File: src/rtl/my_16regbank.sv
// Sixteen-entry W-bit register bank with one-hot write decode, write acknowledge and write counter.
// Define MY_16REGBANK_R0ZERO_EN to make r0 a constant-zero register (writes to address 0 still acknowledged).
module my_16regbank #(
   parameter int W = 4
) (
   input  logic         clk,
   input  logic         rst,
   input  logic         clr,
   input  logic         wr_en,
   input  logic [3:0]   wr_addr,
   input  logic [W-1:0] wr_data,
   output logic [W-1:0] r0,
   output logic [W-1:0] r1,
   output logic [W-1:0] r2,
   output logic [W-1:0] r3,
   output logic [W-1:0] r4,
   output logic [W-1:0] r5,
   output logic [W-1:0] r6,
   output logic [W-1:0] r7,
   output logic [W-1:0] r8,
   output logic [W-1:0] r9,
   output logic [W-1:0] r10,
   output logic [W-1:0] r11,
   output logic [W-1:0] r12,
   output logic [W-1:0] r13,
   output logic [W-1:0] r14,
   output logic [W-1:0] r15,
   output logic [15:0]  last_onehot,
   output logic         wr_done,
   output logic [7:0]   wr_count
);

`ifdef MY_16REGBANK_R0ZERO_EN
   localparam bit R0_ZERO = 1'b1;
`else
   localparam bit R0_ZERO = 1'b0;
`endif

   logic [15:0]        wr_sel;
   logic               wr_accept;
   logic [15:0][W-1:0] bank;

   // NOTE: every variable written in always_comb gets a default first, so no path leaves it unassigned and no latch is inferred.
   always_comb begin
      wr_sel          = '0;
      wr_sel[wr_addr] = 1'b1;
   end

   // clr outranks a coincident write; rst is handled by priority inside the flops.
   assign wr_accept = wr_en & ~clr;

   // NOTE: sequential state uses non-blocking assignments so all flops sample the same pre-edge values.
   // NOTE: the bank is reset because its cleared contents are architecturally visible on r0..r15.
   always_ff @(posedge clk) begin
      if (rst || clr) begin
         bank <= '0;
      end else if (wr_en) begin
         for (int i = 0; i < 16; i++) begin
            if (wr_sel[i] && !(R0_ZERO && i == 0)) begin
               bank[i] <= wr_data;
            end
         end
      end
   end

   always_ff @(posedge clk) begin
      if (rst) begin
         last_onehot <= '0;
         wr_done     <= 1'b0;
         wr_count    <= '0;
      end else begin
         wr_done <= wr_accept;
         if (wr_accept) begin
            last_onehot <= wr_sel;
            wr_count    <= wr_count + 8'd1;
         end
      end
   end

`ifdef MY_16REGBANK_R0ZERO_EN
   assign r0  = '0;
`else
   assign r0  = bank[0];
`endif
   assign r1  = bank[1];
   assign r2  = bank[2];
   assign r3  = bank[3];
   assign r4  = bank[4];
   assign r5  = bank[5];
   assign r6  = bank[6];
   assign r7  = bank[7];
   assign r8  = bank[8];
   assign r9  = bank[9];
   assign r10 = bank[10];
   assign r11 = bank[11];
   assign r12 = bank[12];
   assign r13 = bank[13];
   assign r14 = bank[14];
   assign r15 = bank[15];

   // With r0 hard-wired to zero its flop only feeds nothing; keep it referenced so lint stays quiet.
   logic unused_bank0;
   assign unused_bank0 = ^bank[0];

endmodule

File: config.mk
export PLATFORM = ihp-sg13g2
export DESIGN_NAME = my_16regbank
export DESIGN_NICKNAME = d
export VERILOG_FILES = /design/src/rtl/my_16regbank.sv
export SDC_FILE = /design/constraint.sdc
export NUM_CORES = 1
export LEC_CHECK = 0
export BUFFER_PORTS_ARGS = -buffer_cell sg13g2_buf_2
export CORE_MARGIN = 25
export CORE_UTILIZATION = 55
export CTS_BUF_LIST = sg13g2_buf_8
export CTS_CLUSTER_DIAMETER = 40
export DETAILED_ROUTE_END_ITERATION = 8
export PLACE_DENSITY = 0.91
export SETUP_SLACK_MARGIN = 0.4
export SLEW_MARGIN = 20
export SYNTH_ARGS = -nofsm -noshare
export SYNTH_HDL_FRONTEND = slang
export SYNTH_SLANG_ARGS = --single-unit
File: constraint.sdc
create_clock -name clk -period 1.1 [get_ports clk]
set_input_delay 0 -clock clk [delete_from_list [all_inputs] [get_ports clk]]
set_output_delay 0 -clock clk [all_outputs]
set_load 0.03 [all_outputs]
==> results of run 1 <==
## worst min path at each step
stage,end,cells after the start
2_1_floorplan,wr_done,1
4_1_cts,r12[3],3
3_5_place_dp,wr_done,2
6_report,r2[2],4
3_3_place_gp,wr_done,2
5_1_grt,r12[3],3
## power by group through the flow
stage | Clock, mW | Combinational (mW) | Sequential [mW]
after CTS | 2.03 | 0.274 | 4.42
after detailed placement | 0 | 0.256 | 4.46
after global routing | 2.15 | 0.322 | 4.41
after global placement | 0 | 0.251 | 4.46
final | 1.99 | 0.295 | 4.42
after floorplan | 0 | 0.174 | 4.48
## layout by cell type, fill, tap and decap left out, types with 3 or more instances in the layout
master,instances
a22oi_1,16
and2_1,66
buf_1,28
buf_2,103
buf_4,6
buf_8,26
dfrbpq_1,84
dfrbpq_2,5
inv_1,32
mux2_1,64
nand3_1,3
nor2_1,11
nor2_2,9
nor3_2,7
nor4_2,3
tiehi,89
xnor2_1,5
xor2_1,3
## cells by family after synthesis
| group | count (synthesis) |
|---|---|
| simple gates | 111 |
| buf+inv | 37 |
| compound gates | 16 |
| mux | 64 |
| other cells | 1 |
| flops | 89 |
| xor+xnor | 8 |
## through the flow
stage	util (%)	cell area (um^2)	power (mW)
global placement	70.4	8780	4.71
floorplan	-	7970	4.65
finish	77.0	9610	6.70
global route	77.0	9610	6.89
CTS	76.3	9510	6.72
detailed placement	70.4	8780	4.72
## worst reg2reg max path, stage delays in order, from the launching register on
cell,delay (ps)
dfrbpq_2,190
nand3_1,100
buf_4,110
nor4_2,130
xnor2_1,130
nor2_1,40
## area by class of cell
| class | instances | area share [%] |
|---|---|---|
| clock inverter | 15 | 0.850 |
| inverter | 17 | 0.963 |
| sequential | 89 | 45.5 |
| clock buffer | 17 | 4.17 |
| timing repair buffer | 147 | 15.1 |
| tie | 89 | 6.72 |
| multi-input combinational | 199 | 26.7 |
## layer usage
| layer | vias to the layer above | routed length (um) | global-route usage, % |
|---|---|---|---|
| Metal1 | 1550 | - | - |
| Metal2 | 1323 | 8440 | 20.3 |
| Metal3 | 58 | 6750 | 11.8 |
| Metal4 | 0 | 364 | 0.221 |
| Metal5 | - | 0 | 0 |
## timing repair
| item | CTS | global route |
|---|---|---|
| setup buffers | 14 | 4 |
| resized for setup | 4 | 9 |
| hold buffers | 1 | 0 |
| endpoints found under the hold margin | 1 | 0 |
| setup endpoints to repair | 61 | 49 |
| pin swaps | 12 | 6 |
==> impl_metrics.tcl, run 1 <==
set metrics [dict create \
    drv_cap 0 \
    timing.rr.end "wr_count[6]" \
    reg2reg_depth 5 \
    power_frac_seq_pct 65.9 \
    min_path_type "input pin to flop" \
    irDropWorstVdd_mv 8.17 \
    wirelength_um 15600 \
    synthXorXnorAreaFrac_pct 1.61 \
    cts_buffer_depth 2 \
    yosysMostFrequentCell "dfrbpq_1" \
    hold_viol_final 0 \
    worst_path_max_delay_cell "dfrbpq_2" \
    htree_levels 4 \
    fin_skew_ps 0.464 \
    worstPathRequired_ps 1210 \
    routedWlPerCell_um 27.2 \
    whs_ps 85.4 \
    start_util_pct 57.9 \
    clkTransAtPathRegs_ps 30 \
    gp_congestion 0.556 \
    ant_nets 0 \
    fin_cells 573 \
    largest_register_ffs 16 \
    outcome "finished, violations left" \
    crit_path_start "wr_count[2]" \
    finalCritPeriodShare_pct 74.1 \
    cts_tree "built" \
    worst_ep_arrival_time_ps 920 \
    powerDensity_nw_per_um2 698 \
    synthTopCellsByCount "dfrbpq_1, and2_1, mux2_1" \
    worstSetupPathDepth 5 \
    critPathMaxFanout 3 \
    drc 0 \
    drtIter0Drc 214 \
    clkPwrFrac_pct 29.7 \
    synth_top_area_share_pct 60.4 \
    leakagePower_nw 249 \
    fin_crit_ps 815 \
    dp_hpwl_um 12000 \
    top_register "last_onehot" \
    ys_seq_area_share_pct 60.4 \
    synth_seq_cells 89 \
    internal-power_mw 5.68 \
    diodes 0 \
    drive_above_1_share_pct 28.4 \
    slew_headroom_pct 89.7 \
    rsz0062_at_grt "yes" \
    reg_top3 "last_onehot (16), wr_count (8)" \
    area_growth_pct 33.1 \
    clock_sinks 89 \
    grtUsageTotal_pct 7.83 \
    via_per_inst 5.12 \
    multiInputGateArea_um2 2560 \
    dp_slack_ps 65.1 \
    synthTopCellsByArea "dfrbpq_1, mux2_1, and2_1, a22oi_1, nor2_2" \
    dr.pass1.iters 4 \
    via_count 2931 \
    root_buffer "buf_8" \
    synth_top_cell_by_area "dfrbpq_1" \
    antenna_found_initial 0 \
    synthCells 326 \
    grt_pass1_wl_um 22800 \
    switchingPower_mw 1.02 \
    coreArea_um2 12500 \
    setup_viol 0 \
    cp-start-kind "flop" \
    numCtsBuffers 17 \
    die_y_um 165 \
    regToRegSetupSlack_ps 290 \
    r2r-start "wr_count[2]" \
    criticalPathCategory "flop to flop" \
    die_x_um 165 \
    crit_family "simple AND/OR/NAND/NOR gates" \
    max_slew.worst_pin.slew_ps 258 \
    slowest_delay_ps 190 \
    drv_fanout 1 \
    critPathCapture "wr_count[6]" \
    io_pins 101 \
    synth.distinct_cells 26 \
    nFillCells 497 \
    drv_slew 0 \
    ys_warn_count 1 \
    clk_latency_ps 220 \
    area.sequential_um2 4370 \
    synth.mux.area_fraction_pct 16.1 \
    cp-end-kind "flop" \
    dp_cells 522 \
    comb_power_share_pct 4.4 \
    fp.dieArea_um2 27100 \
    swShare_pct 15.3 \
    synth_ff_type "dfrbpq_1" \
    fin_tns_setup_ps 0 \
    fin_ws_ps 285 \
    violations "fanout limit" \
    timing.critical_path.buf_inv 1 \
    hold_start "rst" \
    layout.nets 572 \
    crit_chain "nand3_1 > buf_4 > nor4_2 > xnor2_1 > nor2_1" \
    max_clock_freq_mhz 1230 \
    synth_comb_area_leader "multiplexers" \
    nWellTaps 0 \
    syn_area_um2 7220 \
    grt_pass1_vias 3065 \
    postSynthAreaPerCell_um2 22.1 \
    rows 29 \
    synth_compound_area_share_pct 2.40 \
    io_buffers 100 \
    globalRouteOverflowTotal 0 \
    yosys.area_share.simple_pct 15.0 \
    grt_max_degree 17 \
]
No activity file was read; power rests on OpenSTA's default activity.
==> run 2: changes to the inputs <==
--- a/config.mk
+++ b/config.mk
@@ -5,9 +5,10 @@
 export SDC_FILE = /design/constraint.sdc
 export NUM_CORES = 1
 export LEC_CHECK = 0
+export ABC_AREA = 1
 export BUFFER_PORTS_ARGS = -buffer_cell sg13g2_buf_2
 export CORE_MARGIN = 25
-export CORE_UTILIZATION = 55
+export CORE_UTILIZATION = 54
 export CTS_BUF_LIST = sg13g2_buf_8
 export CTS_CLUSTER_DIAMETER = 40
 export DETAILED_ROUTE_END_ITERATION = 8
==> constraint.sdc (replaced) <==
create_clock -name clk -period 0.82 [get_ports clk]
set_input_delay 0 -clock clk [delete_from_list [all_inputs] [get_ports clk]]
set_output_delay 0 -clock clk [all_outputs]
set_load 0.03 [all_outputs]
==> run 2 against run 1 <==
Effect of this change:
- the flow now stops in global routing (5_1_grt)
- synthesized area is 4.3% lower
- synthesized cell count is 22% higher
==> impl_metrics.tcl, run 2 <==
set metrics [dict create \
    synth_ff_type "dfrbpq_1" \
    worstEpCategory "register input" \
    dp_slack_ps -79.3 \
    syn_area_um2 6910 \
    numCtsBuffers 17 \
    clock_sinks 89 \
    synthTopCellsByArea "dfrbpq_1, o21ai_1, a21oi_1, inv_1, nand2_2" \
    outcome "aborted with a tool error" \
    synth_seq_cells 89 \
    toolErrorMsg "[ERROR DPL-0038] Utilization greater than 100%, impossible to legalize" \
    worst_endpoint "wr_count[7]$_SDFFE_PP0P_/D" \
    start_util_pct 56.1 \
    gp_congestion 0.540 \
    ys_warn_count 1 \
    die_x_um 163 \
    ys_seq_area_share_pct 63.1 \
    root_buffer "buf_8" \
    synth.distinct_cells 18 \
    grt_max_degree 17 \
    failing_step "global routing (5_1_grt)" \
    postSynthAreaPerCell_um2 17.4 \
    synthTopCellsByCount "dfrbpq_1, o21ai_1, inv_1" \
    rows 29 \
    io_buffers 100 \
    synthCells 397 \
    htree_levels 4 \
    synth_top_cell_by_area "dfrbpq_1" \
    yosysMostFrequentCell "dfrbpq_1" \
    io_pins 101 \
    synth_top_area_share_pct 63.1 \
    dp_hpwl_um 12700 \
    die_y_um 163 \
    cts_buffer_depth 2 \
]
-- run 2: what timing repair did --
action,4_1_cts
setup buffers,62
endpoints found under the hold margin,2
resized for setup,340
setup endpoints to repair,177
pin swaps,45
-- run 2: logic make-up after synthesis --
kind of cell           share of synthesized area (%)
AOI/OAI and AO/OA                               19.2
and+or+nand+nor                                 9.61
DFF                                             63.1
other                                          0.105
buffers and inverters                           8.03
-- run 2: per-stage QoR --
stage	util [%]	hold slack, ps	instance area [um^2]	cells
4_1_cts	96.8	-30.2	11900	714
3_5_place_dp	73.0	227	8990	628
3_3_place_gp	73.0	226	8990	628
2_1_floorplan	-	131	7720	485
==> run 3: changes to the inputs <==
--- a/config.mk
+++ b/config.mk
@@ -8,12 +8,9 @@
 export ABC_AREA = 1
 export BUFFER_PORTS_ARGS = -buffer_cell sg13g2_buf_2
 export CORE_MARGIN = 25
-export CORE_UTILIZATION = 54
-export CTS_BUF_LIST = sg13g2_buf_8
-export CTS_CLUSTER_DIAMETER = 40
+export CORE_UTILIZATION = 40
 export DETAILED_ROUTE_END_ITERATION = 8
-export PLACE_DENSITY = 0.91
-export SETUP_SLACK_MARGIN = 0.4
+export PLACE_DENSITY_LB_ADDON = 0.15
 export SLEW_MARGIN = 20
 export SYNTH_ARGS = -nofsm -noshare
 export SYNTH_HDL_FRONTEND = slang
==> run 3 against run 2 <==
Effect of this change:
- the flow now finishes, with violations (fanout limit, setup timing)
- synthesized cell count stayed put
- synthesized area did not move
==> impl_metrics.tcl, run 3 <==
set metrics [dict create \
    grt_max_degree 17 \
    criticalPathCategory "flop to flop" \
    synth_seq_cells 89 \
    synth_top_cell_by_area "dfrbpq_1" \
    powerDensity_nw_per_um2 935 \
    rsz0062_at_grt "yes" \
    gp_congestion 0.495 \
    wl_metal4_um 176 \
    hold_viol_final 0 \
    outcome "finished, violations left" \
    yosysMostFrequentCell "dfrbpq_1" \
    ant_nets 0 \
    leakagePower_nw 492 \
    cts_buffer_depth 2 \
    layout.nets 675 \
    clkTransAtPathRegs_ps 40 \
    setup_viol 2 \
    via_count 3284 \
    critPathMaxFanout 4 \
    wirelength_um 15400 \
    min_path_type "input pin to flop" \
    antenna_found_initial 0 \
    fin_skew_ps 1.76 \
    max_clock_freq_mhz 1150 \
    final_common_cell "buf_2" \
    dp_hpwl_um 12400 \
    ys_warn_count 1 \
    start_util_pct 41.2 \
    cp-end-kind "flop" \
    irDropWorstVdd_mv 20.5 \
    clk_latency_ps 340 \
    synthCells 397 \
    drv_slew 0 \
    numCtsBuffers 17 \
    drive_above_1_share_pct 27.8 \
    diodes 0 \
    top_register "last_onehot" \
    grt_pass1_wl_um 23800 \
    fin_ws_ps -52.1 \
    io_pins 101 \
    synth_top_area_share_pct 63.1 \
    utilization_pct 57.6 \
    wl_metal3_um 6710 \
    violations "fanout limit, setup timing" \
    nWellTaps 0 \
    top_layer "Metal4" \
    final_cell_mix "buf_2, tiehi, dfrbpq_1" \
    grtUsageTotal_pct 6.41 \
    p_total_mw 9.03 \
    htree_levels 4 \
    routedWlPerCell_um 23.1 \
    dr.pass1.iters 4 \
    grt_pass1_vias 3491 \
    syn_area_um2 6910 \
    worst_ep_arrival_time_ps 1090 \
    die_y_um 181 \
    drv_fanout 1 \
    synth_ff_type "dfrbpq_1" \
    drc 0 \
    dp_slack_ps -81.9 \
    clock_sinks 89 \
    postSynthAreaPerCell_um2 17.4 \
    drtIter0Drc 169 \
    largest_register_ffs 16 \
    synthTopCellsByArea "dfrbpq_1, o21ai_1, a21oi_1, inv_1, nand2_2" \
    reg_top3 "last_onehot (16), wr_count (8)" \
    area.sequential_um2 4360 \
    nFillCells 956 \
    coreArea_um2 16800 \
    wl_metal2_um 8560 \
    ys_seq_area_share_pct 63.1 \
    worstPathRequired_ps 1040 \
    root_buffer "buf_4" \
    max_slew.worst_pin.slew_ps 306 \
    finalCritPeriodShare_pct 106 \
    slew_headroom_pct 87.8 \
    multiInputGateArea_um2 2010 \
    synth.distinct_cells 18 \
    postLayoutCellArea_um2 9670 \
    globalRouteOverflowTotal 0 \
    synthTopCellsByCount "dfrbpq_1, o21ai_1, inv_1" \
    area_growth_pct 39.9 \
    rows 34 \
    die_x_um 181 \
    fp.dieArea_um2 32900 \
    place_area_um2 9040 \
    drv_cap 0 \
    cp-start-kind "flop" \
    via_per_inst 4.92 \
    cts_tree "built" \
    fin_crit_ps 872 \
    io_buffers 100 \
]
==> run 3: what timing repair did <==
action,4_1_cts,5_1_grt
pin swaps,0,3
setup endpoints to repair,1,36
hold endpoints to repair,30,2
gates resized for setup,0,11
setup buffers,1,1
hold buffers,8,2
==> run 3: critical path: stages (launching register included) <==
cell      delay, ps
dfrbpq_2        190
nand2_2          50
nor2_2           50
nand3_1         130
nor2b_2         120
nand2_2          70
nand2b_1         50
nor2b_2          90
==> run 3: layout make-up <==
cell class                      instances  area share (%)
Sequential cell                        89            45.1
Multi-Input combinational cell        214            20.8
Timing Repair Buffer                  178            18.7
Tie cell                               89            6.68
Inverter                               74            4.20
Clock buffer                           17            4.05
Clock inverter                          7           0.394
==> run 3: metrics by stage <==
step	hold slack, ps	TNS (ps)	cells
after floorplan	131	-115	485
after global placement	220	-271	633
after detailed placement	228	-1100	633
after CTS	1.95	-35.5	666
after global routing	14.0	-340	668
final	3.74	-56.5	668
==> run 3: kinds of logic (layout without fill, tap and decap cells) <==
kind of cell | Yosys count | after routing | synth area share (%)
AND/OR/NAND/NOR | 68 | 68 | 9.61
other | 1 | 89 | 0.105
flip-flops | 89 | 89 | 63.1
AO/OA/AOI/OAI | 146 | 146 | 19.2
buffers and inverters | 93 | 276 | 8.03
==> run 3: worst paths after layout <==
check / from / to / slack [ps] / cells past startpoint
worst max register to register: wr_count[1] / wr_count[7] / -50 / 7
worst min-delay path: wr_addr[3] / last_onehot[3] / 4 / 5
worst min register to register: r3[1] / r3[1] / 280 / 2
worst max-delay path: wr_count[1] / wr_count[7] / -50 / 7
==> run 3: routing by layer <==
metal / track usage, % / vias up
Metal5: 0 / -
Metal4: 0 / 0
Metal3: 9.98 / 30
Metal2: 16.4 / 1424
Metal1: - / 1830
==> run 3: report_power, final <==
group          total (mW)  internal (mW)  switching (mW)
registers            5.93           5.92          0.0122
logic               0.459          0.163           0.296
clock network        2.65           1.50            1.15
total                9.03           7.58            1.46
==> run 4: changes to the inputs <==
--- a/config.mk
+++ b/config.mk
@@ -5,7 +5,7 @@
 export SDC_FILE = /design/constraint.sdc
 export NUM_CORES = 1
 export LEC_CHECK = 0
-export ABC_AREA = 1
+export ABC_AREA = 0
 export BUFFER_PORTS_ARGS = -buffer_cell sg13g2_buf_2
 export CORE_MARGIN = 25
 export CORE_UTILIZATION = 40
==> run 4 against run 3 <==
Effect of this change:
- register-to-register slack better by 90 ps
- global-route usage is 0.16 points lower
- wire length is 2.3% lower
- the flow finishes with violations (fanout limit)
- critical path depth is 3 lower
- critical endpoint is now wr_count[6]
- worst setup slack better by 92 ps
- design area is 2.5% higher
- highest routed layer unchanged
- clock power is 3% higher
- total power is 0.58% higher
- first-iteration DRC count is 46% lower
- critical path type unchanged
- maximum frequency is 12% higher
- worst hold slack better by 36 ps
- sequential power hardly changed
==> impl_metrics.tcl, run 4 (same netlist as run 1, synthesis figures left out) <==
set metrics [dict create \
    postCtsSetupBuffers 0 \
    crit_family "simple AND/OR/NAND/NOR gates" \
    gp_congestion 0.527 \
    dp_slack_ps -99.7 \
    top_register "last_onehot" \
    slowest_delay_ps 190 \
    drv_slew 0 \
    cp-end-kind "flop" \
    final_common_cell "buf_2" \
    root_buffer "buf_4" \
    fin_ws_ps 40.2 \
    fin_crit_ps 780 \
    dp_cells 559 \
    fin_skew_ps 0.483 \
    crit_chain "nand2_1 > nor4_1 > xnor2_1 > nor2_1" \
    layout.nets 596 \
    die_y_um 184 \
    reg_top3 "last_onehot (16), wr_count (8)" \
    whs_ps 40.2 \
    slew_headroom_pct 92.6 \
    final_cell_mix "buf_2, tiehi, dfrbpq_1" \
    postLayoutCellArea_um2 9910 \
    drive_above_1_share_pct 29.8 \
    worstSetupPathDepth 4 \
    leakagePower_nw 541 \
    clk_latency_ps 330 \
    fin_cells 597 \
    place_area_um2 9310 \
    drtIter0Drc 92 \
    wirelength_um 15100 \
    fp.dieArea_um2 34000 \
    worstPathRequired_ps 1030 \
    htree_levels 4 \
    critPathCapture "wr_count[6]" \
    timing.critical_path.buf_inv 0 \
    clock_sinks 89 \
    outcome "finished, violations left" \
    clkTransAtPathRegs_ps 30 \
    coreArea_um2 17700 \
    critPathMaxFanout 4 \
    setup_viol 0 \
    grt_pass1_wl_um 23200 \
    criticalPathCategory "flop to flop" \
    comb_power_share_pct 4.9 \
    crit_path_start "wr_count[1]" \
    worst_path_max_delay_cell "dfrbpq_2" \
    die_x_um 184 \
    drv_fanout 1 \
    swShare_pct 15.3 \
    globalRouteOverflowTotal 0 \
    power_frac_seq_pct 65.1 \
    timing.rr.end "wr_count[6]" \
    numCtsBuffers 17 \
    cp-start-kind "flop" \
    min_path_type "input pin to flop" \
    routedWlPerCell_um 25.3 \
    internal-power_mw 7.70 \
    io_buffers 100 \
    irDropWorstVdd_mv 12.4 \
    grt_max_degree 17 \
    cts_tree "built" \
    wl_metal3_um 6980 \
    start_util_pct 40.9 \
    diodes 0 \
    wl_metal4_um 148 \
    dp_hpwl_um 12000 \
    nWellTaps 0 \
    cts_buffer_depth 2 \
    area_growth_pct 37.3 \
    wl_metal2_um 7970 \
    rows 35 \
    finalCritPeriodShare_pct 95.1 \
    max_slew.worst_pin.slew_ps 185 \
    drv_cap 0 \
    ant_nets 0 \
    regToRegSetupSlack_ps 40 \
    dr.pass1.iters 4 \
    r2r-start "wr_count[1]" \
    worst_ep_arrival_time_ps 990 \
    via_per_inst 4.72 \
    hold_viol_final 0 \
    via_count 2820 \
    drc 0 \
    io_pins 101 \
    clkPwrFrac_pct 30.0 \
    reg2reg_depth 4 \
    max_clock_freq_mhz 1280 \
    antenna_found_initial 0 \
    violations "fanout limit" \
    grtUsageTotal_pct 6.26 \
    rsz0062_at_grt "yes" \
    grt_pass1_vias 3197 \
    powerDensity_nw_per_um2 917 \
    switchingPower_mw 1.39 \
    largest_register_ffs 16 \
]
## run 4: cell types whose count changed in the layout (fill, tap and decap cells not counted), sizes merged, moves of 19 or more
cell,delta
o21ai,-81
and2,+66
a21oi,-65
mux2,+64
inv,-57
nand2,-19
## run 4: power groups by stage
stage,Clock (mW),Sequential [mW],Combinational (mW)
after floorplan,0,6.01,0.219
after global placement,0,5.98,0.424
after detailed placement,0,5.98,0.426
after CTS,2.82,5.91,0.446
after global routing,2.99,5.91,0.495
final,2.72,5.92,0.446
## run 4: timing repair
action / 4_1_cts / 5_1_grt
gates resized for setup: 0 / 3
setup endpoints to repair: 0 / 6
hold buffers: 6 / 0
hold endpoints to repair: 12 / 0
## run 4: worst min path at each step
stage / startpoint / end / slack (ps) / depth (start not counted)
6_report: wr_data[1] / r14[1] / 40 / 3
5_1_grt: wr_data[1] / r14[1] / 10 / 3
4_1_cts: wr_data[1] / r14[1] / 10 / 3
3_5_place_dp: rst / wr_count[5] / 170 / 2
3_3_place_gp: rst / wr_count[7] / 170 / 2
2_1_floorplan: wr_en / wr_done / 90 / 1
## run 4: final cells by class
type	count	area [um^2]
timing repair buffer	171	1770
clock inverter	7	38.1
clock buffer	25	450
tie	89	646
sequential	89	4370
inverter	17	92.5
multi-input combinational	199	2540
fill	990	7740
## run 4: per-layer routing
metal / vias to the layer above / global-route usage, % / share of wire, %
Metal4: 0 / 0 / 0.98
Metal2: 1207 / 14.9 / 53
Metal3: 22 / 10.6 / 46
Metal5: - / 0 / 0
Metal1: 1591 / - / -
## run 4: per-stage QoR
step	TNS (ps)	power (mW)	utilization (%)
2_1_floorplan	-15.6	6.23	-
4_1_cts	0	9.18	56.0
3_3_place_gp	-2780	6.40	52.7
3_5_place_dp	-3510	6.41	52.7
6_report	0	9.09	56.1
5_1_grt	-29.6	9.40	56.1
## run 4: worst register-to-register path, stage delays in order (launching register included)
cell      delay (ps)
dfrbpq_2         190
nand2_1          120
nor4_1           180
xnor2_1          130
nor2_1            50
